File: src/rtl/sb_pkg.sv
// Shared opcodes, constants and FSM state types for the SB 2.0 DSP block.
package sb_pkg;

    localparam logic [7:0] SB_CMD_DAC     = 8'h10;
    localparam logic [7:0] SB_CMD_DMA8    = 8'h14;
    localparam logic [7:0] SB_CMD_DMA8_AI = 8'h1C;
    localparam logic [7:0] SB_CMD_TC      = 8'h40;
    localparam logic [7:0] SB_CMD_BLKSZ   = 8'h48;
    localparam logic [7:0] SB_CMD_PAUSE   = 8'hD0;
    localparam logic [7:0] SB_CMD_CONT    = 8'hD4;
    localparam logic [7:0] SB_CMD_SPK_ON  = 8'hD1;
    localparam logic [7:0] SB_CMD_SPK_OFF = 8'hD3;
    localparam logic [7:0] SB_CMD_EXIT_AI = 8'hDA;
    localparam logic [7:0] SB_CMD_VER     = 8'hE1;
    localparam logic [7:0] SB_CMD_IRQ     = 8'hF2;

    localparam logic [7:0] SB_RESET_ACK = 8'hAA;

    typedef enum logic [1:0] {
        C_IDLE,
        C_ARG1,
        C_ARG2
    } cmd_state_e;

    typedef enum logic [1:0] {
        D_IDLE,
        D_PACE,
        D_REQ
    } dma_state_e;

endpackage

File: src/rtl/sb_rdq.sv
// Two-entry DSP read queue; pop is applied before push, clr empties it.
module sb_rdq (
    input  logic       clk,
    input  logic       rst,
    input  logic       clr,
    input  logic       push,
    input  logic [7:0] din,
    input  logic       pop,
    output logic [7:0] head,
    output logic       nonempty
);

    logic [7:0] e0_q, e0_d;
    logic [7:0] e1_q, e1_d;
    logic [1:0] cnt_q, cnt_d;

    always_comb begin
        e0_d  = e0_q;
        e1_d  = e1_q;
        cnt_d = cnt_q;
        if (clr) begin
            cnt_d = push ? 2'd1 : 2'd0;
            e0_d  = din;
        end else begin
            if (pop && cnt_q != 2'd0) begin
                e0_d  = e1_q;
                cnt_d = cnt_q - 2'd1;
            end
            // a push into a full queue is silently dropped
            if (push && cnt_d != 2'd2) begin
                if (cnt_d == 2'd0) begin
                    e0_d = din;
                end else begin
                    e1_d = din;
                end
                cnt_d = cnt_d + 2'd1;
            end
        end
    end

    always_ff @(posedge clk) begin
        if (rst) begin
            e0_q  <= 8'h00;
            e1_q  <= 8'h00;
            cnt_q <= 2'd0;
        end else begin
            e0_q  <= e0_d;
            e1_q  <= e1_d;
            cnt_q <= cnt_d;
        end
    end

    assign nonempty = (cnt_q != 2'd0);
    assign head     = nonempty ? e0_q : 8'h00;

endmodule

File: src/rtl/sb_dsp_dma_ctrl.sv
// SB 2.0 DSP command sequencer and paced 8-bit playback DMA controller.
module sb_dsp_dma_ctrl
    import sb_pkg::*;
#(
    parameter int         CLKS_PER_US = 50,
    parameter logic [7:0] TC_RESET    = 8'hA6,
    parameter logic [7:0] VER_MAJ     = 8'h02,
    parameter logic [7:0] VER_MIN     = 8'h01
) (
    input  logic       clk,
    input  logic       rst,
    input  logic       cmd_wr,
    input  logic [7:0] cmd_data,
    input  logic       rstport_wr,
    input  logic       rstport_bit,
    input  logic       rd_pop,
    input  logic       stat_rd,
    output logic [7:0] rd_data,
    output logic       rd_avail,
    input  logic       dack_n,
    input  logic       dma_stb,
    input  logic [7:0] dma_data,
    output logic       drq,
    output logic       irq,
    output logic [7:0] pcm,
    output logic       spk_on,
    output logic       dma_busy
);

    cmd_state_e cmd_q, cmd_d;
    dma_state_e dma_q, dma_d;
    logic [7:0]  op_q, op_d;
    logic [7:0]  lo_q, lo_d;
    logic [7:0]  tc_q, tc_d;
    logic [15:0] blk_q, blk_d;
    logic [7:0]  pcm_q, pcm_d;
    logic        spk_q, spk_d;
    logic        pause_q, pause_d;
    logic        exit_q, exit_d;
    logic        auto_q, auto_d;
    logic        ver_q, ver_d;
    logic        arm_q, arm_d;
    logic        irq_q, irq_d;
    logic        drq_q, drq_d;
    logic        busy_q, busy_d;
    logic [23:0] cnt_q, cnt_d;
    logic [16:0] rem_q, rem_d;

    logic        soft_rst;
    logic        start;
    logic        start_ai;
    logic [16:0] start_len;
    logic        irq_set;
    logic        q_push;
    logic [7:0]  q_din;
    logic [23:0] period;
    logic        pace_hit;

    assign soft_rst = rstport_wr && !rstport_bit && arm_q;
    assign period   = 24'(CLKS_PER_US) * (24'd256 - {16'd0, tc_q});
    assign pace_hit = (cnt_q >= period - 24'd1);

    always_comb begin
        cmd_d     = cmd_q;
        op_d      = op_q;
        lo_d      = lo_q;
        tc_d      = tc_q;
        blk_d     = blk_q;
        spk_d     = spk_q;
        pause_d   = pause_q;
        exit_d    = exit_q;
        ver_d     = 1'b0;
        arm_d     = rstport_wr ? rstport_bit : arm_q;
        start     = 1'b0;
        start_ai  = 1'b0;
        start_len = 17'd0;
        irq_set   = 1'b0;
        q_push    = ver_q;
        q_din     = VER_MIN;
        pcm_d     = pcm_q;

        if (cmd_wr) begin
            case (cmd_q)
                C_IDLE: begin
                    op_d = cmd_data;
                    case (cmd_data)
                        SB_CMD_DAC, SB_CMD_DMA8,
                        SB_CMD_TC, SB_CMD_BLKSZ: cmd_d = C_ARG1;
                        SB_CMD_DMA8_AI: begin
                            start    = 1'b1;
                            start_ai = 1'b1;
                        end
                        SB_CMD_PAUSE:   pause_d = 1'b1;
                        SB_CMD_CONT:    pause_d = 1'b0;
                        SB_CMD_SPK_ON:  spk_d   = 1'b1;
                        SB_CMD_SPK_OFF: spk_d   = 1'b0;
                        SB_CMD_EXIT_AI: exit_d  = 1'b1;
                        SB_CMD_VER: begin
                            q_push = 1'b1;
                            q_din  = VER_MAJ;
                            ver_d  = 1'b1;
                        end
                        SB_CMD_IRQ:     irq_set = 1'b1;
                        default: ;
                    endcase
                end
                C_ARG1: begin
                    cmd_d = C_IDLE;
                    case (op_q)
                        SB_CMD_DAC: pcm_d = cmd_data;
                        SB_CMD_TC:  tc_d  = cmd_data;
                        default: begin
                            lo_d  = cmd_data;
                            cmd_d = C_ARG2;
                        end
                    endcase
                end
                C_ARG2: begin
                    cmd_d = C_IDLE;
                    if (op_q == SB_CMD_DMA8) begin
                        start     = 1'b1;
                        start_len = {1'b0, cmd_data, lo_q} + 17'd1;
                    end else begin
                        blk_d = {cmd_data, lo_q};
                    end
                end
                default: cmd_d = C_IDLE;
            endcase
        end
    end

    always_comb begin
        dma_d  = dma_q;
        drq_d  = drq_q;
        busy_d = busy_q;
        cnt_d  = cnt_q;
        rem_d  = rem_q;
        auto_d = auto_q;
        if (start) begin
            rem_d  = start_ai ? {1'b0, blk_q} + 17'd1 : start_len;
            auto_d = start_ai;
            cnt_d  = 24'd0;
            drq_d  = 1'b0;
            busy_d = 1'b1;
            dma_d  = D_PACE;
        end else begin
            case (dma_q)
                D_PACE: begin
                    if (!pause_q) begin
                        if (pace_hit) begin
                            if (dack_n) begin
                                drq_d = 1'b1;
                                dma_d = D_REQ;
                            end
                        end else begin
                            cnt_d = cnt_q + 24'd1;
                        end
                    end
                end
                D_REQ: begin
                    if (dma_stb) begin
                        drq_d = 1'b0;
                        cnt_d = 24'd0;
                        rem_d = rem_q - 17'd1;
                        dma_d = D_PACE;
                        if (rem_q == 17'd1) begin
                            if (auto_q && !exit_q) begin
                                rem_d = {1'b0, blk_q} + 17'd1;
                            end else begin
                                dma_d  = D_IDLE;
                                busy_d = 1'b0;
                                auto_d = 1'b0;
                            end
                        end
                    end
                end
                default: ;
            endcase
        end
    end

    // DMA data and end-of-block irq override command-side writes
    logic       dma_xfer;
    logic       dma_eob;
    logic [7:0] pcm_n;
    logic       irq_n;

    assign dma_xfer = !start && dma_q == D_REQ && dma_stb;
    assign dma_eob  = dma_xfer && rem_q == 17'd1;
    assign pcm_n    = dma_xfer ? dma_data : pcm_d;
    assign irq_n    = irq_set || dma_eob || (irq_q && !stat_rd);

    always_ff @(posedge clk) begin
        if (rst || soft_rst) begin
            cmd_q   <= C_IDLE;
            dma_q   <= D_IDLE;
            op_q    <= 8'h00;
            lo_q    <= 8'h00;
            tc_q    <= TC_RESET;
            blk_q   <= 16'h07FF;
            pcm_q   <= 8'h80;
            spk_q   <= 1'b0;
            pause_q <= 1'b0;
            exit_q  <= 1'b0;
            auto_q  <= 1'b0;
            ver_q   <= 1'b0;
            arm_q   <= 1'b0;
            irq_q   <= 1'b0;
            drq_q   <= 1'b0;
            busy_q  <= 1'b0;
            cnt_q   <= 24'd0;
            rem_q   <= 17'd0;
        end else begin
            cmd_q   <= cmd_d;
            dma_q   <= dma_d;
            op_q    <= op_d;
            lo_q    <= lo_d;
            tc_q    <= tc_d;
            blk_q   <= blk_d;
            pcm_q   <= pcm_n;
            spk_q   <= spk_d;
            pause_q <= pause_d;
            exit_q  <= start ? 1'b0 : exit_d;
            auto_q  <= auto_d;
            ver_q   <= ver_d;
            arm_q   <= arm_d;
            irq_q   <= irq_n;
            drq_q   <= drq_d;
            busy_q  <= busy_d;
            cnt_q   <= cnt_d;
            rem_q   <= rem_d;
        end
    end

    sb_rdq u_rdq (
        .clk      (clk),
        .rst      (rst),
        .clr      (soft_rst),
        .push     (soft_rst || q_push),
        .din      (soft_rst ? SB_RESET_ACK : q_din),
        .pop      (rd_pop),
        .head     (rd_data),
        .nonempty (rd_avail)
    );

    assign drq      = drq_q;
    assign irq      = irq_q;
    assign pcm      = pcm_q;
    assign spk_on   = spk_q;
    assign dma_busy = busy_q;

endmodule

File: config.mk
export PLATFORM = asap7
export DESIGN_NAME = sb_dsp_dma_ctrl
export DESIGN_NICKNAME = d
export VERILOG_FILES = /design/src/rtl/sb_pkg.sv /design/src/rtl/sb_rdq.sv /design/src/rtl/sb_dsp_dma_ctrl.sv
export SDC_FILE = /design/constraint.sdc
export NUM_CORES = 1
export LEC_CHECK = 0
export ABC_AREA = 1
export BUFFER_PORTS_ARGS = -buffer_cell BUFx2_ASAP7_75t_R
export CORE_MARGIN = 2.5
export CORE_UTILIZATION = 30
export CORNER = WC
export CTS_BUF_LIST = BUFx16f_ASAP7_75t_R
export DETAILED_ROUTE_END_ITERATION = 16
export PLACE_DENSITY = 0.48
export SLEW_MARGIN = 20
export SYNTH_ARGS = -nofsm -noshare
export SYNTH_HDL_FRONTEND = slang
export SYNTH_SLANG_ARGS = --single-unit
File: constraint.sdc
# times in ps, capacitances in fF
create_clock -name clk -period 860 [get_ports clk]
set_input_delay 86 -clock clk [delete_from_list [all_inputs] [get_ports clk]]
set_output_delay 86 -clock clk [all_outputs]
set_load 2 [all_outputs]
==> results of run 1 <==
## state kept, by name, summed over array words and instances, names as in the netlist, 2 cells and up
register and cells:
cnt_q 24, rem_q 17, blk_q 16, lo_q 8, op_q 8, pcm 8, tc_q 8, u_rdq.e0_q 8
u_rdq.e1_q 3, cmd_q 2, dma_q 2, u_rdq.cnt_q 2
## cells by family after synthesis
kind of cell | Yosys count | synth area share [%]
xor+xnor | 28 | 3.78
simple gates | 398 | 31.3
buf+inv | 227 | 10.2
compound gates | 272 | 25.6
fa+ha+maj | 8 | 1.19
flops | 114 | 27.9
## cell type report
class                           instances  area, um2
Inverter                              169       7.52
Fill cell                            1935        256
Tap cell                              146       4.26
Multi-Input combinational cell        706       73.9
Clock inverter                         11      0.671
Timing Repair Buffer                  119       9.36
Clock buffer                           20       6.42
Sequential cell                       114       33.2
## routing by layer
metal	vias to the layer above	wire length, um	global-route usage (%)	part of all wire [%]
M6	0	0	0	0
M4	35	174	1.84	6.6
M7	-	0	0	0
M3	246	1260	10.4	48
M1	3574	-	-	-
M5	0	43	1.15	1.6
M2	4665	1160	11.9	44
## path summary, 6_finish.rpt
check	from	to	slack [ps]	cells past startpoint
min reg2reg	cnt_q[16]	cnt_q[16]	84	1
min	rst	u_rdq.e1_q[0]	28	2
max	tc_q[0]	cnt_q[0]	-61	23
max reg2reg	tc_q[0]	cnt_q[0]	-61	23
## power by group
group          internal (W)  switching, W  leakage, nW
clock network      0.000127     0.0000618          150
registers          0.000128    0.00000118          302
logic            0.00000927     0.0000135         1580
total              0.000264     0.0000764         2030
## cells in the final DEF (no fill, tap or decap), types with 6 or more instances in the layout
master and n:
AND5x1 10, OAI21x1 56, AO21x1 50, INVx2 12
NAND2x1 89, BUFx2 100, AND3x1 65, NAND3x1 6
XOR2x2 24, AND2x2 71, BUFx6f 7, INVx1 163
AOI221x1 7, NOR2x1 90, DFFHQNx1 114, NOR3x1 12
AOI21x1 63, OR3x1 35, OA21x2 59, BUFx16f 20
OA211x2 22, BUFx3 12
## timing repair
item / 4_1_cts / 5_1_grt
cloned: 2 / 0
setup endpoints to repair: 26 / 26
pin swaps: 3 / 5
setup buffers: 8 / 1
gates resized for setup: 14 / 1
hold buffers: 0 / 0
## worst reg2reg max path: cells and delay by family (launching register included)
kind                       cells  stage delay (ps)
and+or+nand+nor                6              154
AOI/OAI and AO/OA              9              227
DFF                            1               99
xor gates and xnor gates       1               54
adders and majority gates      3              223
buffers and inverters          4              133
## stage by stage
stage	cell area (um2)	util [%]	cells
2_1_floorplan	119	-	1047
3_3_place_gp	127	32.4	1244
3_5_place_dp	127	32.4	1244
4_1_cts	135	34.5	1284
5_1_grt	135	34.6	1285
6_report	135	34.6	1285
## cells in the mapped netlist (all sizes together)
| cell type | number | share of area, % |
|---|---|---|
| OA211 | 22 | 2.2 |
| AO21 | 50 | 3.7 |
| AOI211 | 4 | 0.59 |
| NOR3 | 14 | 2.0 |
| OA21 | 59 | 5.1 |
| XOR2 | 24 | 3.2 |
| AOI21 | 63 | 6.2 |
| NAND2 | 94 | 7.0 |
| AO32 | 5 | 0.49 |
| AOI221 | 7 | 1.2 |
| AO22 | 1 | 0.11 |
| INV | 169 | 6.3 |
| NAND3 | 7 | 0.94 |
| OR5 | 1 | 0.098 |
| OR3 | 35 | 2.6 |
| AND2 | 73 | 5.5 |
| AO221 | 4 | 0.49 |
| DFFHQN | 114 | 28 |
| OR4 | 2 | 0.17 |
| OAI21 | 56 | 5.5 |
| AND4 | 5 | 0.43 |
| XNOR2 | 4 | 0.54 |
| AOI22 | 1 | 0.12 |
| MAJ | 3 | 0.33 |
| FA | 5 | 0.86 |
| NOR2 | 91 | 6.7 |
| AND3 | 65 | 4.8 |
| BUF | 58 | 4.0 |
| OR2 | 1 | 0.074 |
| AND5 | 10 | 0.98 |
==> results.ini, run 1 <==
[setup_path]
cp_max_fo = 11
path_class = flip-flop to flip-flop
critPathBufInv = 4
slowest_delay_ps = 99
startpoint_type = flip-flop
critPathRequiredTime_ps = 912
critical_path.top_delay_family = compound AO/OA/AOI/OAI gates
cp_slowest_cell = DFFHQNx1
cp_cell_sequence = INVx1, NAND2x1, AND3x1, NOR2x1, XOR2x2, FAx1, FAx1, INVx1, FAx1, OA21x2, NAND2x1, OA21x2, AOI21x1, INVx1, OAI21x1, AOI21x1, OAI21x1, NAND2x1, OAI21x1, AOI21x1, BUFx6f, NAND2x1, AOI21x1
cp.arrival_ps = 974
worst_setup_path_end_kind = flip-flop

[sta]
setup_slack_ps = -61.1
rsz0062_at_grt = yes
maxSlewHeadroom_pct = 25.5
fin_setup_tns_ps = -1383
hold_ws_ps = 28.3
post-route-period-util_pct = 107
period_needed_ps = 921
finalHoldViolations = 0
max_freq_mhz = 1090
setup_viol = 26
worstMarginPinSlew_ps = 238
fin_skew_ps = 10.9
maxSlewViolCount = 0

[yosys]
ys_types = 37
syn-instance-count = 1047
syn_avg_cell_area_um2 = 0.114
yosys_warnings = 1
syn_nets = 1077
ys_seq_elements = 114
ys_seq_area_share_pct = 27.9
syn_area_um2 = 119

[die]
die_y_um = 24.9
fp-row-count = 73
die_area_um2 = 621
fp.dieW_um = 24.9
start_util_pct = 30.4
core_um2 = 392
io-pin-count = 46

[routing]
wire_per_inst_um = 2.06
first_iter_violations = 117
vias = 8520
vias_per_cell = 6.63
remaining_drc_errors = 0
ant_nets = 0
dr.pass1.iters = 4
routed_wl_mm = 2.64

[finish]
drive_gt1_share_pct = 30.8
diodes = 0
area_delta_synth_final_pct = 13.9
nets = 1157

[place]
io_buffers = 45
place_ws_ps = -61.1
gp_congestion = 0.537
hpwl_mm = 2.00

[clock_tree]
clock_latency_ps = 86
clock_path_buffers = 2
clock-sinks = 114
h-tree-depth = 4
numCtsBuffers = 17
cts_root_buf = BUFx16f
path_clk_slew_ps = 16
cts_tree = done

[outcome]
violations = setup timing
status = finished, violations left

[power_and_ir_drop]
p_per_area_nw_per_um2 = 2530
ir_drop_mv = 1.68
p_total_w = 0.000342
leakage_nw = 2030

[global_routing]
grt_pass1_vias = 8028
overflow = 0
grt_start_max_net_pins = 40
grt_usage_pct = 5.21
grt_pass1_wl_mm = 4.15

[worst_hold_path]
holdCritPathClass = input port to flip-flop

[run]
drv_cap = 0

No activity file was read; power rests on OpenSTA's default activity.
==> inputs of run 2 (changes only) <==
Settings changed: CORE_UTILIZATION 30 to 45, PLACE_DENSITY 0.48 to 0.65.
==> results.ini, run 2 (synthesized netlist as in run 1, its figures left out) <==
[routing]
first_iter_violations = 168  ; was 117
ant_nets = 0  ; unchanged
remaining_drc_errors = 0  ; unchanged
vias_per_cell = 6.74  ; was 6.63
vias = 8550  ; was 8,520
wire_per_inst_um = 1.91  ; was 2.06 um
dr.pass1.iters = 4  ; unchanged
routed_wl_mm = 2.42  ; was 2.64 mm

[power_and_ir_drop]
p_per_area_nw_per_um2 = 2450  ; was 2530 nW/um2
ir_drop_mv = 1.62  ; was 1.68 mV
leakage_nw = 2060  ; was 2030 nW

[finish]
nets = 1168  ; was 1,157
mostFrequentLayoutCell = INVx1  ; unchanged
drive_gt1_share_pct = 32.0  ; was 30.8%
largest_reg_flops = 24  ; unchanged
area_delta_synth_final_pct = 14.4  ; was 13.9%
diodes = 0  ; unchanged
mostFrequentLayoutCells = INVx1, DFFHQNx1, BUFx2  ; unchanged
reg.largest.list = cnt_q: 24 flops, rem_q: 17 flops, blk_q: 16 flops  ; unchanged
largest-register = cnt_q  ; unchanged

[sta]
hold_ws_ps = 30.6  ; was 28.3 ps
fin_skew_ps = 8.25  ; was 10.9 ps
finalHoldViolations = 0  ; unchanged
maxSlewViolCount = 0  ; unchanged
post-route-period-util_pct = 108  ; was 107%
setup_slack_ps = -64.6  ; was -61.1 ps
maxSlewHeadroom_pct = 33.9  ; was 25.5%
max_freq_mhz = 1080  ; was 1090 MHz
rsz0062_at_grt = yes  ; unchanged
setup_viol = 26  ; unchanged
worstMarginPinSlew_ps = 212  ; was 238 ps
period_needed_ps = 925  ; was 921 ps
fin_setup_tns_ps = -1477  ; was -1383 ps

[die]
die_area_um2 = 452  ; was 621 um2
fp.dieW_um = 21.3  ; was 24.9 um
start_util_pct = 46.1  ; was 30.4%
core_um2 = 258  ; was 392 um2
fp-row-count = 59  ; was 73
die_y_um = 21.3  ; was 24.9 um
io-pin-count = 46  ; unchanged

[setup_path]
cpMostUsedCell = AOI21x1
cp_max_fo = 8  ; was 11
cp.arrival_ps = 978  ; was 974 ps
startpoint_type = flip-flop  ; unchanged
slowest_delay_ps = 97  ; was 99 ps
cp_slowest_cell = FAx1  ; was DFFHQNx1
critPathRequiredTime_ps = 913  ; was 912 ps
worst_setup_path_end_kind = flip-flop  ; unchanged
cp_cell_sequence = NAND2x2, AND3x2, NOR2x1, XOR2x2, FAx1, FAx1, INVx1, FAx1, OA21x2, NAND2x1, OA21x2, AOI21x1, INVx1, OAI21x1, AOI21x1, OAI21x1, NAND2x1, OAI21x1, AOI21x1, BUFx6f, NAND2x1, AOI21x1  ; was INVx1, NAND2x1, AND3x1, NOR2x1, XOR2x2, FAx1, FAx1, INVx1, FAx1, OA21x2, NAND2x1, OA21x2, AOI21x1, INVx1, OAI21x1, AOI21x1, OAI21x1, NAND2x1, OAI21x1, AOI21x1, BUFx6f, NAND2x1, AOI21x1
path_class = flip-flop to flip-flop  ; unchanged

[clock_tree]
cts_root_buf = BUFx16f  ; unchanged
cts_tree = done  ; unchanged
h-tree-depth = 4  ; unchanged
path_clk_slew_ps = 16  ; about the same
clock_path_buffers = 2  ; unchanged
cts_hold_buf = 0  ; unchanged
numCtsBuffers = 17  ; unchanged
clock_latency_ps = 84  ; was 86 ps
clock-sinks = 114  ; unchanged

[run]
drv_cap = 0  ; unchanged

[outcome]
violations = setup timing  ; unchanged
status = finished, violations left  ; unchanged

[global_routing]
grt_usage_pct = 6.47  ; was 5.21%
grt_start_max_net_pins = 37  ; was 40
grt_pass1_wl_mm = 3.91  ; was 4.15 mm
grt_pass1_vias = 7984  ; was 8,028
overflow = 0  ; unchanged

[worst_hold_path]
holdCritPathClass = input port to flip-flop  ; unchanged

[place]
hpwl_mm = 1.88  ; was 2.00 mm
place_ws_ps = -71.4  ; was -61.1 ps
gp_congestion = 0.562  ; was 0.537
io_buffers = 45  ; unchanged

[run 2: cell count changes in the layout (fill, tap and decap cells not counted), sizes merged]
cell     change
BUF          +8
CKINVDC      +3
[run 2: final cells by class]
cell class              instances  area (um2)
repair buffers                130        10.4
clock inverters                14        1.92
inverters                     169        7.52
fillers                      1367         122
multi-input cells             706        74.1
clock buffers                  17        5.45
well taps                     118        3.44
flip-flops and latches        114        33.2
[run 2: path summary, 6_finish.rpt]
| path | cells after the start | end | slack (ps) | from |
|---|---|---|---|---|
| max | 22 | cnt_q[0] | -65 | tc_q[1] |
| min | 2 | u_rdq.e1_q[0] | 31 | rst |
| max reg2reg | 22 | cnt_q[0] | -65 | tc_q[1] |
| min reg2reg | 1 | cnt_q[16] | 84 | cnt_q[16] |
[run 2: per-stage QoR]
stage | util [%] | power [W] | cell area [um2] | instances
floorplan | - | 0.000152 | 119 | 1047
global placement | 49.4 | 0.000156 | 128 | 1229
detailed placement | 49.4 | 0.000156 | 128 | 1229
CTS | 52.7 | 0.000335 | 136 | 1267
global route | 52.7 | 0.000341 | 136 | 1268
finish | 52.7 | 0.000334 | 136 | 1268
[run 2: worst max-delay path: cells and delay by family, from the launching register on]
family	cells	cell delay (ps)
xor+xnor	1	54
flops	1	95
compound gates	9	235
buf+inv	3	103
simple gates	6	175
fa+ha+maj	3	230
[run 2: repair_timing]
action / 4_1_cts / 5_1_grt
endpoints found under the setup margin: 26 / 26
gates resized for setup: 15 / 5
setup buffers: 7 / 3
cloned: 1 / 0
pin swaps: 7 / 7
[run 2: report_power, final]
group	switching, W	total, W	leakage (nW)	internal (W)
logic	0.0000133	0.0000244	1610	0.00000945
registers	0.00000125	0.000129	302	0.000128
clock network	0.0000675	0.000180	141	0.000113
total	0.0000820	0.000334	2060	0.000250
[run 2: layer usage]
layer  track usage (%)  up-vias  wire length [um]
M2                14.7     4569               984
M6                   0        0                 0
M3                13.3      329              1200
M1                   -     3597                 -
M5                1.34        0                46
M4                1.82       55               183
M7                   0        -                 0
